**config.mk**
```make
export PLATFORM = ihp-sg13g2
export DESIGN_NAME = seq_div
export DESIGN_NICKNAME = d
export VERILOG_FILES = /design/src/rtl/seq_div.sv
export SDC_FILE = /design/constraint.sdc
export NUM_CORES = 1
export LEC_CHECK = 0
export BUFFER_PORTS_ARGS = -buffer_cell sg13g2_buf_2
export CORE_UTILIZATION = 45
export DETAILED_ROUTE_END_ITERATION = 8
export PLACE_DENSITY = 0.66
export SLEW_MARGIN = 20
export SYNTH_ARGS = -nofsm -noshare
export SYNTH_HDL_FRONTEND = slang
export SYNTH_SLANG_ARGS = --single-unit
```
**constraint.sdc**
```tcl
create_clock -name clk -period 3.5 [get_ports clk]
set_input_delay 0.35 -clock clk [delete_from_list [all_inputs] [get_ports clk]]
set_output_delay 0.35 -clock clk [all_outputs]
set_load 0.01 [all_outputs]
```
**src/rtl/seq_div.sv**
```systemverilog
// seq_div: multi-cycle signed integer divider (non-restoring, one quotient bit
// per clock). Quotient truncates toward zero and the remainder takes the sign
// of the dividend. Result is packed {remainder, quotient} for HI/LO.
// Build option: DIV_SIGNED_EN -- when defined, operands are two's complement;
// when undefined, operands are unsigned and the sign handling is removed
// (FIX still runs the remainder correction so latency is identical).
module seq_div #(
   parameter int unsigned WIDTH = 32
) (
   input  logic               clk,
   input  logic               rst_n,
   input  logic               start,
   input  logic [WIDTH-1:0]   dividend,
   input  logic [WIDTH-1:0]   divisor,
   output logic               busy,
   output logic               done,
   output logic               div_by_zero,
   output logic [WIDTH-1:0]   quotient,
   output logic [WIDTH-1:0]   remainder,
   output logic [2*WIDTH-1:0] result
);

   localparam int unsigned CNT_W = $clog2(WIDTH + 1);

   typedef enum logic [1:0] {
      S_IDLE,
      S_CALC,
      S_FIX,
      S_DONE
   } state_t;

   state_t state, state_nxt;

   logic [WIDTH:0]     rem_q;     // partial remainder, one extra sign bit
   logic [WIDTH-1:0]   quo_q;     // dividend magnitude shifting out, quotient shifting in
   logic [WIDTH-1:0]   dvs_q;     // divisor magnitude
   logic [CNT_W-1:0]   cnt_q;
   logic               dbz_q;
`ifdef DIV_SIGNED_EN
   logic               sign_q;
   logic               sign_r;
`endif

   logic               accept;
   logic [WIDTH-1:0]   mag_dividend;
   logic [WIDTH-1:0]   mag_divisor;
   logic [WIDTH:0]     rem_sh;
   logic [WIDTH:0]     rem_step;
   logic [WIDTH-1:0]   rem_fix;
   logic [WIDTH-1:0]   q_out;
   logic [WIDTH-1:0]   r_out;

   // A start in the done cycle is ignored: state is already IDLE there,
   // so the done flag itself gates acceptance.
   assign accept = (state == S_IDLE) && start && !done;
   assign busy   = (state != S_IDLE);
   assign result = {remainder, quotient};

   // Operand magnitudes, sign step per iteration, and final correction.
   always_comb begin
`ifdef DIV_SIGNED_EN
      mag_dividend = dividend[WIDTH-1] ? -dividend : dividend;
      mag_divisor  = divisor[WIDTH-1]  ? -divisor  : divisor;
`else
      mag_dividend = dividend;
      mag_divisor  = divisor;
`endif
      // Intermediate shift may wrap for large unsigned divisors, but the
      // add/subtract result always lies in [-d, d) so it is exact mod 2^(W+1).
      rem_sh   = {rem_q[WIDTH-1:0], quo_q[WIDTH-1]};
      rem_step = rem_q[WIDTH] ? (rem_sh + {1'b0, dvs_q}) : (rem_sh - {1'b0, dvs_q});
      rem_fix  = rem_q[WIDTH] ? (rem_q[WIDTH-1:0] + dvs_q) : rem_q[WIDTH-1:0];
`ifdef DIV_SIGNED_EN
      q_out    = sign_q ? -quo_q   : quo_q;
      r_out    = sign_r ? -rem_fix : rem_fix;
`else
      q_out    = quo_q;
      r_out    = rem_fix;
`endif
   end

   // State register.
   always_ff @(posedge clk or negedge rst_n) begin
      if (!rst_n) state <= S_IDLE;
      else        state <= state_nxt;
   end

   // Next-state logic.
   always_comb begin
      state_nxt = state;
      case (state)
         S_IDLE: if (accept) state_nxt = (divisor == '0) ? S_DONE : S_CALC;
         S_CALC: if (cnt_q == CNT_W'(1)) state_nxt = S_FIX;
         S_FIX:  state_nxt = S_DONE;
         S_DONE: state_nxt = S_IDLE;
         default: state_nxt = S_IDLE;
      endcase
   end

   // Working datapath: operand latch, iteration, sign/remainder correction.
   always_ff @(posedge clk or negedge rst_n) begin
      if (!rst_n) begin
         rem_q  <= '0;
         quo_q  <= '0;
         dvs_q  <= '0;
         cnt_q  <= '0;
         dbz_q  <= 1'b0;
`ifdef DIV_SIGNED_EN
         sign_q <= 1'b0;
         sign_r <= 1'b0;
`endif
      end else begin
         case (state)
            S_IDLE: begin
               if (accept) begin
                  dvs_q <= mag_divisor;
                  cnt_q <= CNT_W'(WIDTH);
`ifdef DIV_SIGNED_EN
                  sign_q <= dividend[WIDTH-1] ^ divisor[WIDTH-1];
                  sign_r <= dividend[WIDTH-1];
`endif
                  if (divisor == '0) begin
                     quo_q <= '1;
                     rem_q <= {dividend[WIDTH-1], dividend};
                     dbz_q <= 1'b1;
                  end else begin
                     quo_q <= mag_dividend;
                     rem_q <= '0;
                     dbz_q <= 1'b0;
                  end
               end
            end
            S_CALC: begin
               rem_q <= rem_step;
               quo_q <= {quo_q[WIDTH-2:0], ~rem_step[WIDTH]};
               cnt_q <= cnt_q - CNT_W'(1);
            end
            S_FIX: begin
               quo_q <= q_out;
               rem_q <= {1'b0, r_out};
            end
            default: ;
         endcase
      end
   end

   // Result registers: updated only in DONE, held otherwise.
   always_ff @(posedge clk or negedge rst_n) begin
      if (!rst_n) begin
         done        <= 1'b0;
         div_by_zero <= 1'b0;
         quotient    <= '0;
         remainder   <= '0;
      end else begin
         done <= 1'b0;
         if (state == S_DONE) begin
            done        <= 1'b1;
            div_by_zero <= dbz_q;
            quotient    <= quo_q;
            remainder   <= rem_q[WIDTH-1:0];
         end
      end
   end

endmodule

```
# Word-level counts from Yosys, hierarchy flattened
# Index checks and enable logic that the tools add are counted.
classes:
  n_addsub: 4
  mul: 0
  div: 0
  n_lt_le_gt_ge: 0
  eq_ne: 7
  n_shift: 0
  muxes: 16
  n_bitwise: 1
  n_reduce_logical: 13
ops:
  columns: ["operator", "count"]
  rows:
  - ["$mux 33", 3]
  - ["$pmux 33 s3", 1]
  - ["$mux 32", 3]
  - ["$pmux 32 s2", 1]
  - ["$add 33x32->33", 1]
  - ["$sub 33x32->33", 1]
  - ["$add 32x32->32", 1]
  - ["$logic_not 32->1", 1]
  - ["$pmux 6 s2", 1]
  - ["$pmux 2 s4", 1]
  - ["$reduce_and 2->1", 4]
  - ["$eq 6x1->1 const B", 1]
  - ["$mux 2", 3]
  - ["$mux 6", 1]
  - ["$ne 2x2->1 const B", 3]
  - ["$sub 6x1->6 const B", 1]
  - ["$eq 2x2->1 const B", 2]
  - ["$reduce_bool 2->1", 2]
  - ["$reduce_and 3->1", 1]
  - ["$reduce_bool 3->1", 1]
  - ["$eq 2x1->1 const B", 1]
  - ["$logic_and 1x1->1", 2]
  - ["$logic_not 2->1", 1]
  - ["$mux 1", 2]
  - ["other kinds (2)", 2]
totals:
  ff_bits: 172
  latchBits: 0
  ram_bits: 0
  romBits: 0
  mem_count: 0

# Longest topological paths before layout
# Gate-level depths: netlist of run 1.
logic_depth:
  depth_word: 5
  mapped_depth: 22

# Worst setup path after synthesis of run 1
# Ideal clock, no wire load.
synth_timing:
  path_kind: "register -> register"
  start: "reg dvs_q[1]"
  end: "reg quo_q[0], in the netlist q_out[0]"
  setup_time_ns: 0.139
  arrival_time_ns: 2.705
  setup_slack_ns: 0.656
  path_stages_with_launch: 22
  n_path_buf: 3
  period_less_slack_ns: 2.844
  cell_sequence: "dfrbpq_1 -> buf_8 -> nor3_2 -> buf_8 -> nand2_1 -> a221oi_1 -> a221oi_1 -> a221oi_1 -> a221oi_1 -> a221oi_1 -> a21oi_2 -> nor3_1 -> nor4_1 -> or3_1 -> a21o_2 -> nand4_1 -> and3_1 -> buf_4 -> and4_1 -> nor4_2 -> xnor2_1 -> a221oi_1"
synth_via:
  elab_chain_cells: 4
synth_lines:
  columns: ["element", "line_no", "text"]
  rows:
  - ["start, declared", "36", "logic [WIDTH-1:0] dvs_q;"]
  - ["start signal, assigned", "116", "dvs_q <= mag_divisor;"]
  - ["$sub 33x32->33 or $add 33x32->33 (tied branches)", "71", "rem_step = rem_q[WIDTH] ? (rem_sh + {1'b0, dvs_q}) : (rem_sh - {1'b0, dvs_q});"]
  - ["$mux 33 *", "71", null]
  - ["$not 1->1 *", "135", "quo_q <= {quo_q[WIDTH-2:0], ~rem_step[WIDTH]};"]
  - ["$pmux 32 s2 *", "113", "case (state)"]
  - ["end signal, assigned", "127", "quo_q <= mag_dividend;"]
  - ["end signal, assigned", "135", null]
  - ["end signal, assigned", "139", "quo_q <= q_out;"]
  - ["end, declared", "35", "logic [WIDTH-1:0] quo_q;"]
# Mark *: on every way between the ends. The rest lies on a longest branch, timed or not.
# A chain may end at the register's enable or synchronous reset.

# Final worst setup path of run 1
layout_timing:
  start: "reg dvs_q[4]"
  end: "reg quo_q[0], in the netlist q_out[0]"
# The elaborated chain is that of the path after synthesis.

==> impl_metrics.yaml, run 1 <==
floorplan:
  design.die.area_sq_mm: 0.0652
  die_h_um: 255
  ios: 198
  taps: 0
  coreArea_sq_mm: 0.0474
  start_util_pct: 46.1
  row_count: 57
  die_width_um: 255
grt:
  grt_max_degree: 17
  grt_pass1_wl_mm: 78.8
  grt_pass1_vias: 11300
  track_usage_pct: 10.3
  grt-ovfl-total: 0
  antenna_found_initial: 0
synthesis:
  ys_seq_area_share_pct: 38.6
  yosysWarningCount: 1
  synth_cells: 1536
  ys_types: 35
  syn_area_sq_mm: 0.0218
  ys_ff_latch: 172
  syn_avg_cell_area_sq_um: 14.2
  synth_nets: 1603
setup_path:
  cp_max_fo: 7
  reg2reg_slack_ns: 0.25
  crit_required_ns: 3.73
  arrival_ns: 3.49
  r2r_end: "q_out[0]"
  cp-end-kind: "flip-flop"
  start_kind: "flip-flop"
  reg2reg_depth: 20
  critPathKind: "flip-flop to flip-flop"
  timing.rr.start: "dvs_q[4]"
  cp-endpoint: "q_out[0]"
  crit_start: "dvs_q[4]"
timing:
  worst_pin_slew_ns: 0.608
  hold_viol: 0
  setup_viol_count_final: 0
  fmax_mhz: 307
  layout_worst_path_cycle_share_pct: 93.0
  final.setup.tns_ns: 0
  relSlewSlack_pct: 75.7
  min_period_ns: 3.25
  holdWs_ns: 0.144
  finalMaxSlewViolations: 0
  skew_ns: 0.00790
  drv_fanout: 1
clock_network:
  holdBufCountCts: 0
  numCtsBuffers: 49
  cts_buffer_depth: 3
  cts_tree: "done"
  cts.sinks: 172
  clk_latency_ns: 0.37
  path_clk_slew_ns: 0.03
  root_buffer: "buf_8"
  h-tree-depth: 5
place:
  port_buffers: 197
  place_hpwl_mm: 41.7
  placed_cell_area_sq_mm: 0.0232
  gp_congestion: 0.518
detailed_routing:
  routed_wl_mm: 52.1
  postRouteAntennaNets: 0
  via_per_inst: 6.41
  wl_per_cell_um: 29.6
  first_pass_iters: 5
  drt-initial-drc-count: 678
  drc: 0
  vias: 11300
finish:
  design_area_sq_mm: 0.0249
  drive_above_1_share_pct: 15.4
  final_nets: 1817
  synthToLayoutAreaGrowth_pct: 13.8
  antenna_cells: 0
  final_core_util_pct: 52.5
power_and_ir_drop:
  p_leak_nw: 1550
  peakVddDrop_mv: 9.76
  p_per_area_mw_per_mm2: 509
run:
  max-cap-violations: 0
min_path:
  hp-class: "primary input to flip-flop"
run_status:
  violations: "max-fanout violations"
  status: "finished, violations left"
routing by layer:
metal / up-vias / wire, um / share of wire [%] / global-route usage, %
Metal5: - / 61 / 0.12 / 0
Metal4: 9 / 2330 / 4.5 / 0.279
Metal3: 334 / 24900 / 48 / 17.6
Metal2: 5173 / 24800 / 48 / 24.1
Metal1: 5766 / - / - / -
registers in the layout, indices dropped and copies added (netlist names):
signal and flops:
cnt_q 6, dbz_q 1, div_by_zero 1, done 1, dvs_q 32, q_out 32, quotient 32, rem_q 33
remainder 32, state 2
cells by family (layout without fill, tap and decap cells):
kind of cell	Yosys count	count (layout)	share of synthesized area [%]
AO/OA/AOI/OAI	385	385	17.8
XOR/XNOR	122	122	8.11
buffers and inverters	256	480	8.68
flip-flops	172	172	38.6
multiplexers	75	75	6.23
AND/OR/NAND/NOR	526	526	20.7
cells in the final DEF, fill, tap and decap left out, types with 23 or more instances in the layout:
cell / Yosys / final
a21o_1: 23 / 23
a21oi_1: 117 / 117
inv_1: 52 / 64
buf_8: 5 / 33
mux2_1: 75 / 75
xnor2_1: 103 / 103
buf_1: 182 / 159
dfrbpq_1: 172 / 172
o21ai_1: 169 / 169
nand3_1: 42 / 42
nor3_1: 35 / 35
and2_1: 34 / 34
a221oi_1: 43 / 43
nor2_1: 138 / 138
a22oi_1: 30 / 30
nand2b_1: 36 / 36
nand2_1: 147 / 147
buf_2: 12 / 206
through the flow:
| stage | total power [mW] | setup slack (ns) | std cells |
|---|---|---|---|
| 2_1_floorplan | 8.96 | 0.656 | 1536 |
| 6_report | 12.7 | 0.245 | 1760 |
| 4_1_cts | 12.6 | 0.158 | 1753 |
| 5_1_grt | 13.5 | -0.0264 | 1760 |
| 3_3_place_gp | 10.4 | 0.294 | 1692 |
| 3_5_place_dp | 10.5 | 0.175 | 1692 |
critical path, cell delays in order (launching register included):
cell	delay, ns
dfrbpq_1	0.24
nor3_2	0.19
buf_2	0.15
nand3b_1	0.19
a21oi_1	0.19
nor3_1	0.09
nor3_1	0.14
nand3_1	0.16
a221oi_1	0.18
buf_2	0.13
a21oi_2	0.09
nor3_1	0.19
nor4_1	0.11
or3_1	0.18
a21o_2	0.14
nand4_1	0.07
and3_1	0.20
and4_1	0.19
nor4_2	0.05
xnor2_1	0.12
a221oi_1	0.12
cell type report:
class                           instances  area [sq um]
Clock buffer                           49          1500
Clock inverter                         12          65.3
Fill cell                            2733         22500
Inverter                               53           290
Multi-Input combinational cell       1108         11500
Sequential cell                       172          8430
Timing Repair Buffer                  366          3040
where the power goes:
part | total, mW | switching [mW] | internal, mW
Clock | 2.04 | 0.677 | 1.37
Combinational | 6.06 | 3.44 | 2.62
Sequential | 4.55 | 0.590 | 3.96
Total | 12.7 | 4.71 | 7.95
synth_stat cells, drive strengths merged:
library cell / instances / area [sq um]
or3: 9 / 114
inv: 53 / 290
a221oi: 43 / 624
and4: 1 / 14.5
nand2: 148 / 1080
a21o: 25 / 321
nand3b: 5 / 63.5
nor4: 24 / 316
and2: 34 / 308
or2: 13 / 118
nand3: 42 / 381
xnor2: 103 / 1500
nand2b: 36 / 327
o21ai: 169 / 1530
dfrbpq: 172 / 8430
or4: 4 / 58.1
mux2: 75 / 1360
nor3: 39 / 383
a21oi: 118 / 1080
nor2: 138 / 1000
a22oi: 30 / 325
and3: 9 / 114
buf: 203 / 1610
nand4: 11 / 120
nor2b: 13 / 118
xor2: 19 / 276
how the worst min path moves through the flow:
stage	from	to	slack (ns)	depth (start not counted)
6_report	divisor[29]	dvs_q[29]	0.14	3
2_1_floorplan	cnt_q[4]	cnt_q[4]	0.27	1
3_3_place_gp	rem_q[19]	rem_q[19]	0.28	2
4_1_cts	divisor[29]	dvs_q[29]	0.12	3
3_5_place_dp	remainder[5]	remainder[5]	0.29	2
5_1_grt	divisor[29]	dvs_q[29]	0.12	3
repair_timing:
item                       4_1_cts  5_1_grt
setup endpoints to repair        0        6
setup buffers                    0        7
gates resized for setup          0        3
No activity file was read; power rests on OpenSTA's default activity.
==> inputs of run 2 (changes only) <==
Settings changed: RECOVER_POWER set to 100.
==> run 2 against run 1 <==
The run still ends with max-fanout violations unresolved. Critical path depth did not move. Setup slack improved by 0.0021 ns. Sequential share of layout area rose by 0.34 points. Total power fell by 1.1%. Clock skew rose by 0.00085 ns. Final cell count did not move. Clock power barely moved. Core utilization fell by 0.52 points. Register-to-register slack barely moved. Critical endpoint unchanged. Largest cell class unchanged.
==> impl_metrics.yaml, run 2 (same netlist as run 1, synthesis figures left out) <==
timing:
  hold_viol: 0
  holdWs_ns: 0.144
  relSlewSlack_pct: 76.5
  fmax_mhz: 307
  setup_viol_count_final: 0
  worst_pin_slew_ns: 0.590
  drv_fanout: 1
  final.setup.tns_ns: 0
  finalMaxSlewViolations: 0
  layout_worst_path_cycle_share_pct: 92.9
  min_period_ns: 3.25
  skew_ns: 0.00874
finish:
  largest_reg_flops: 33
  synthToLayoutAreaGrowth_pct: 12.7
  final_nets: 1817
  design_area_sq_mm: 0.0246
  final_core_util_pct: 52.0
  fillCellCount: 2792
  regMostFlops: "rem_q"
  antenna_cells: 0
  drive_above_1_share_pct: 7.73
  layout_commonest_cell: "buf_1"
  layout_common_cells: "buf_1, dfrbpq_1, o21ai_1, nand2_1, nor2_1"
setup_path:
  reg2reg_depth: 20
  reg2reg_slack_ns: 0.25
  cp_slowest_stage_delay_ns: 0.24
  crit_slowest_cell: "dfrbpq_1"
  cp_top_family: "simple AND/OR/NAND/NOR gates"
  crit_required_ns: 3.73
  worstSetupPathDepth: 20
  arrival_ns: 3.48
  worst-path-buf-inv: 2
  path_cells: "nor3_2 > buf_2 > nand3b_1 > a21oi_1 > nor3_1 > nor3_1 > nand3_1 > a221oi_1 > buf_2 > a21oi_2 > nor3_1 > nor4_1 > or3_1 > a21o_2 > nand4_1 > and3_1 > and4_1 > nor4_2 > xnor2_1 > a221oi_1"
  critPathKind: "flip-flop to flip-flop"
  critPathMostFrequentCell: "nor3_1"
  cp_max_fo: 7
  cp-end-kind: "flip-flop"
  start_kind: "flip-flop"
floorplan:
  design.die.area_sq_mm: 0.0652
  taps: 0
  start_util_pct: 46.1
  row_count: 57
  die_width_um: 255
  ios: 198
  coreArea_sq_mm: 0.0474
  die_h_um: 255
clock_network:
  cts.sinks: 172
  root_buffer: "buf_8"
  numCtsBuffers: 49
  holdBufCountCts: 0
  clk_latency_ns: 0.37
  path_clk_slew_ns: 0.03
  cts_tree: "done"
  h-tree-depth: 5
  cts_buffer_depth: 3
detailed_routing:
  via_per_inst: 6.44
  vias: 11300
  drc: 0
  routed_wl_mm: 52.0
  first_pass_iters: 5
  postRouteAntennaNets: 0
  wl_per_cell_um: 29.5
  drt-initial-drc-count: 653
min_path:
  hp-class: "primary input to flip-flop"
  whs_path_depth: 3
place:
  gp_congestion: 0.518
  port_buffers: 197
  place_hpwl_mm: 41.7
  placed_cell_area_sq_mm: 0.0232
power_and_ir_drop:
  peakVddDrop_mv: 10.3
  p_leak_nw: 1550
  p_per_area_mw_per_mm2: 508
  p_total_mw: 12.5
grt:
  grt_pass1_wl_mm: 78.8
  grt_max_degree: 17
  antenna_found_initial: 0
  grt_pass1_vias: 11300
  track_usage_pct: 10.3
  grt-ovfl-total: 0
run:
  max-cap-violations: 0
run_status:
  violations: "max-fanout violations"
  status: "finished, violations left"
-- run 2: cell count changes in the layout (fill, tap and decap cells not counted) --
cell / previous run / this run
inv_2: 1 / 0
buf_2: 206 / 72
inv_1: 64 / 65
buf_1: 159 / 293
-- run 2: layer usage --
metal | track usage (%) | up-vias | wire length, um
Metal1 | - | 5762 | -
Metal2 | 24.1 | 5200 | 24800
Metal3 | 17.6 | 359 | 24900
Metal4 | 0.279 | 7 | 2320
Metal5 | 0 | - | 55
-- run 2: per-stage QoR --
step | setup slack (ns) | std cells
floorplan | 0.656 | 1536
global placement | 0.294 | 1692
detailed placement | 0.175 | 1692
CTS | 0.158 | 1753
global route | -0.0264 | 1760
finish | 0.247 | 1760
-- run 2: final timing paths --
check | start | to
worst max-delay path | dvs_q[4] | q_out[0]
worst min-delay path | divisor[29] | dvs_q[29]
worst max register to register | dvs_q[4] | q_out[0]
worst min register to register | remainder[29] | remainder[29]
max in group asynchronous | rst_n | remainder[28]
min in group asynchronous | rst_n | dvs_q[6]
-- run 2: final cells by class --
type	instances	area, sq um	area share (%)
clock buffer	49	1500	6.11
multi-input combinational	1108	11500	46.9
inverter	53	288	1.17
clock inverter	12	65.3	0.265
sequential	172	8430	34.2
timing repair buffer	366	2790	11.4
-- run 2: what timing repair did --
action	4_1_cts	5_1_grt
setup buffers	0	7
resized for setup	0	3
setup endpoints to repair	0	6
-- run 2: tightest hold or removal path, cell delays in order --
cell and delay (ns):
buf_2 0.06, nand2_1 0.03, o21ai_1 0.03
-- run 2: where the power goes --
group | switching [mW] | total, mW | internal [mW]
combinational | 3.43 | 5.93 | 2.49
sequential | 0.578 | 4.54 | 3.96
clock | 0.682 | 2.05 | 1.37
total | 4.69 | 12.5 | 7.82
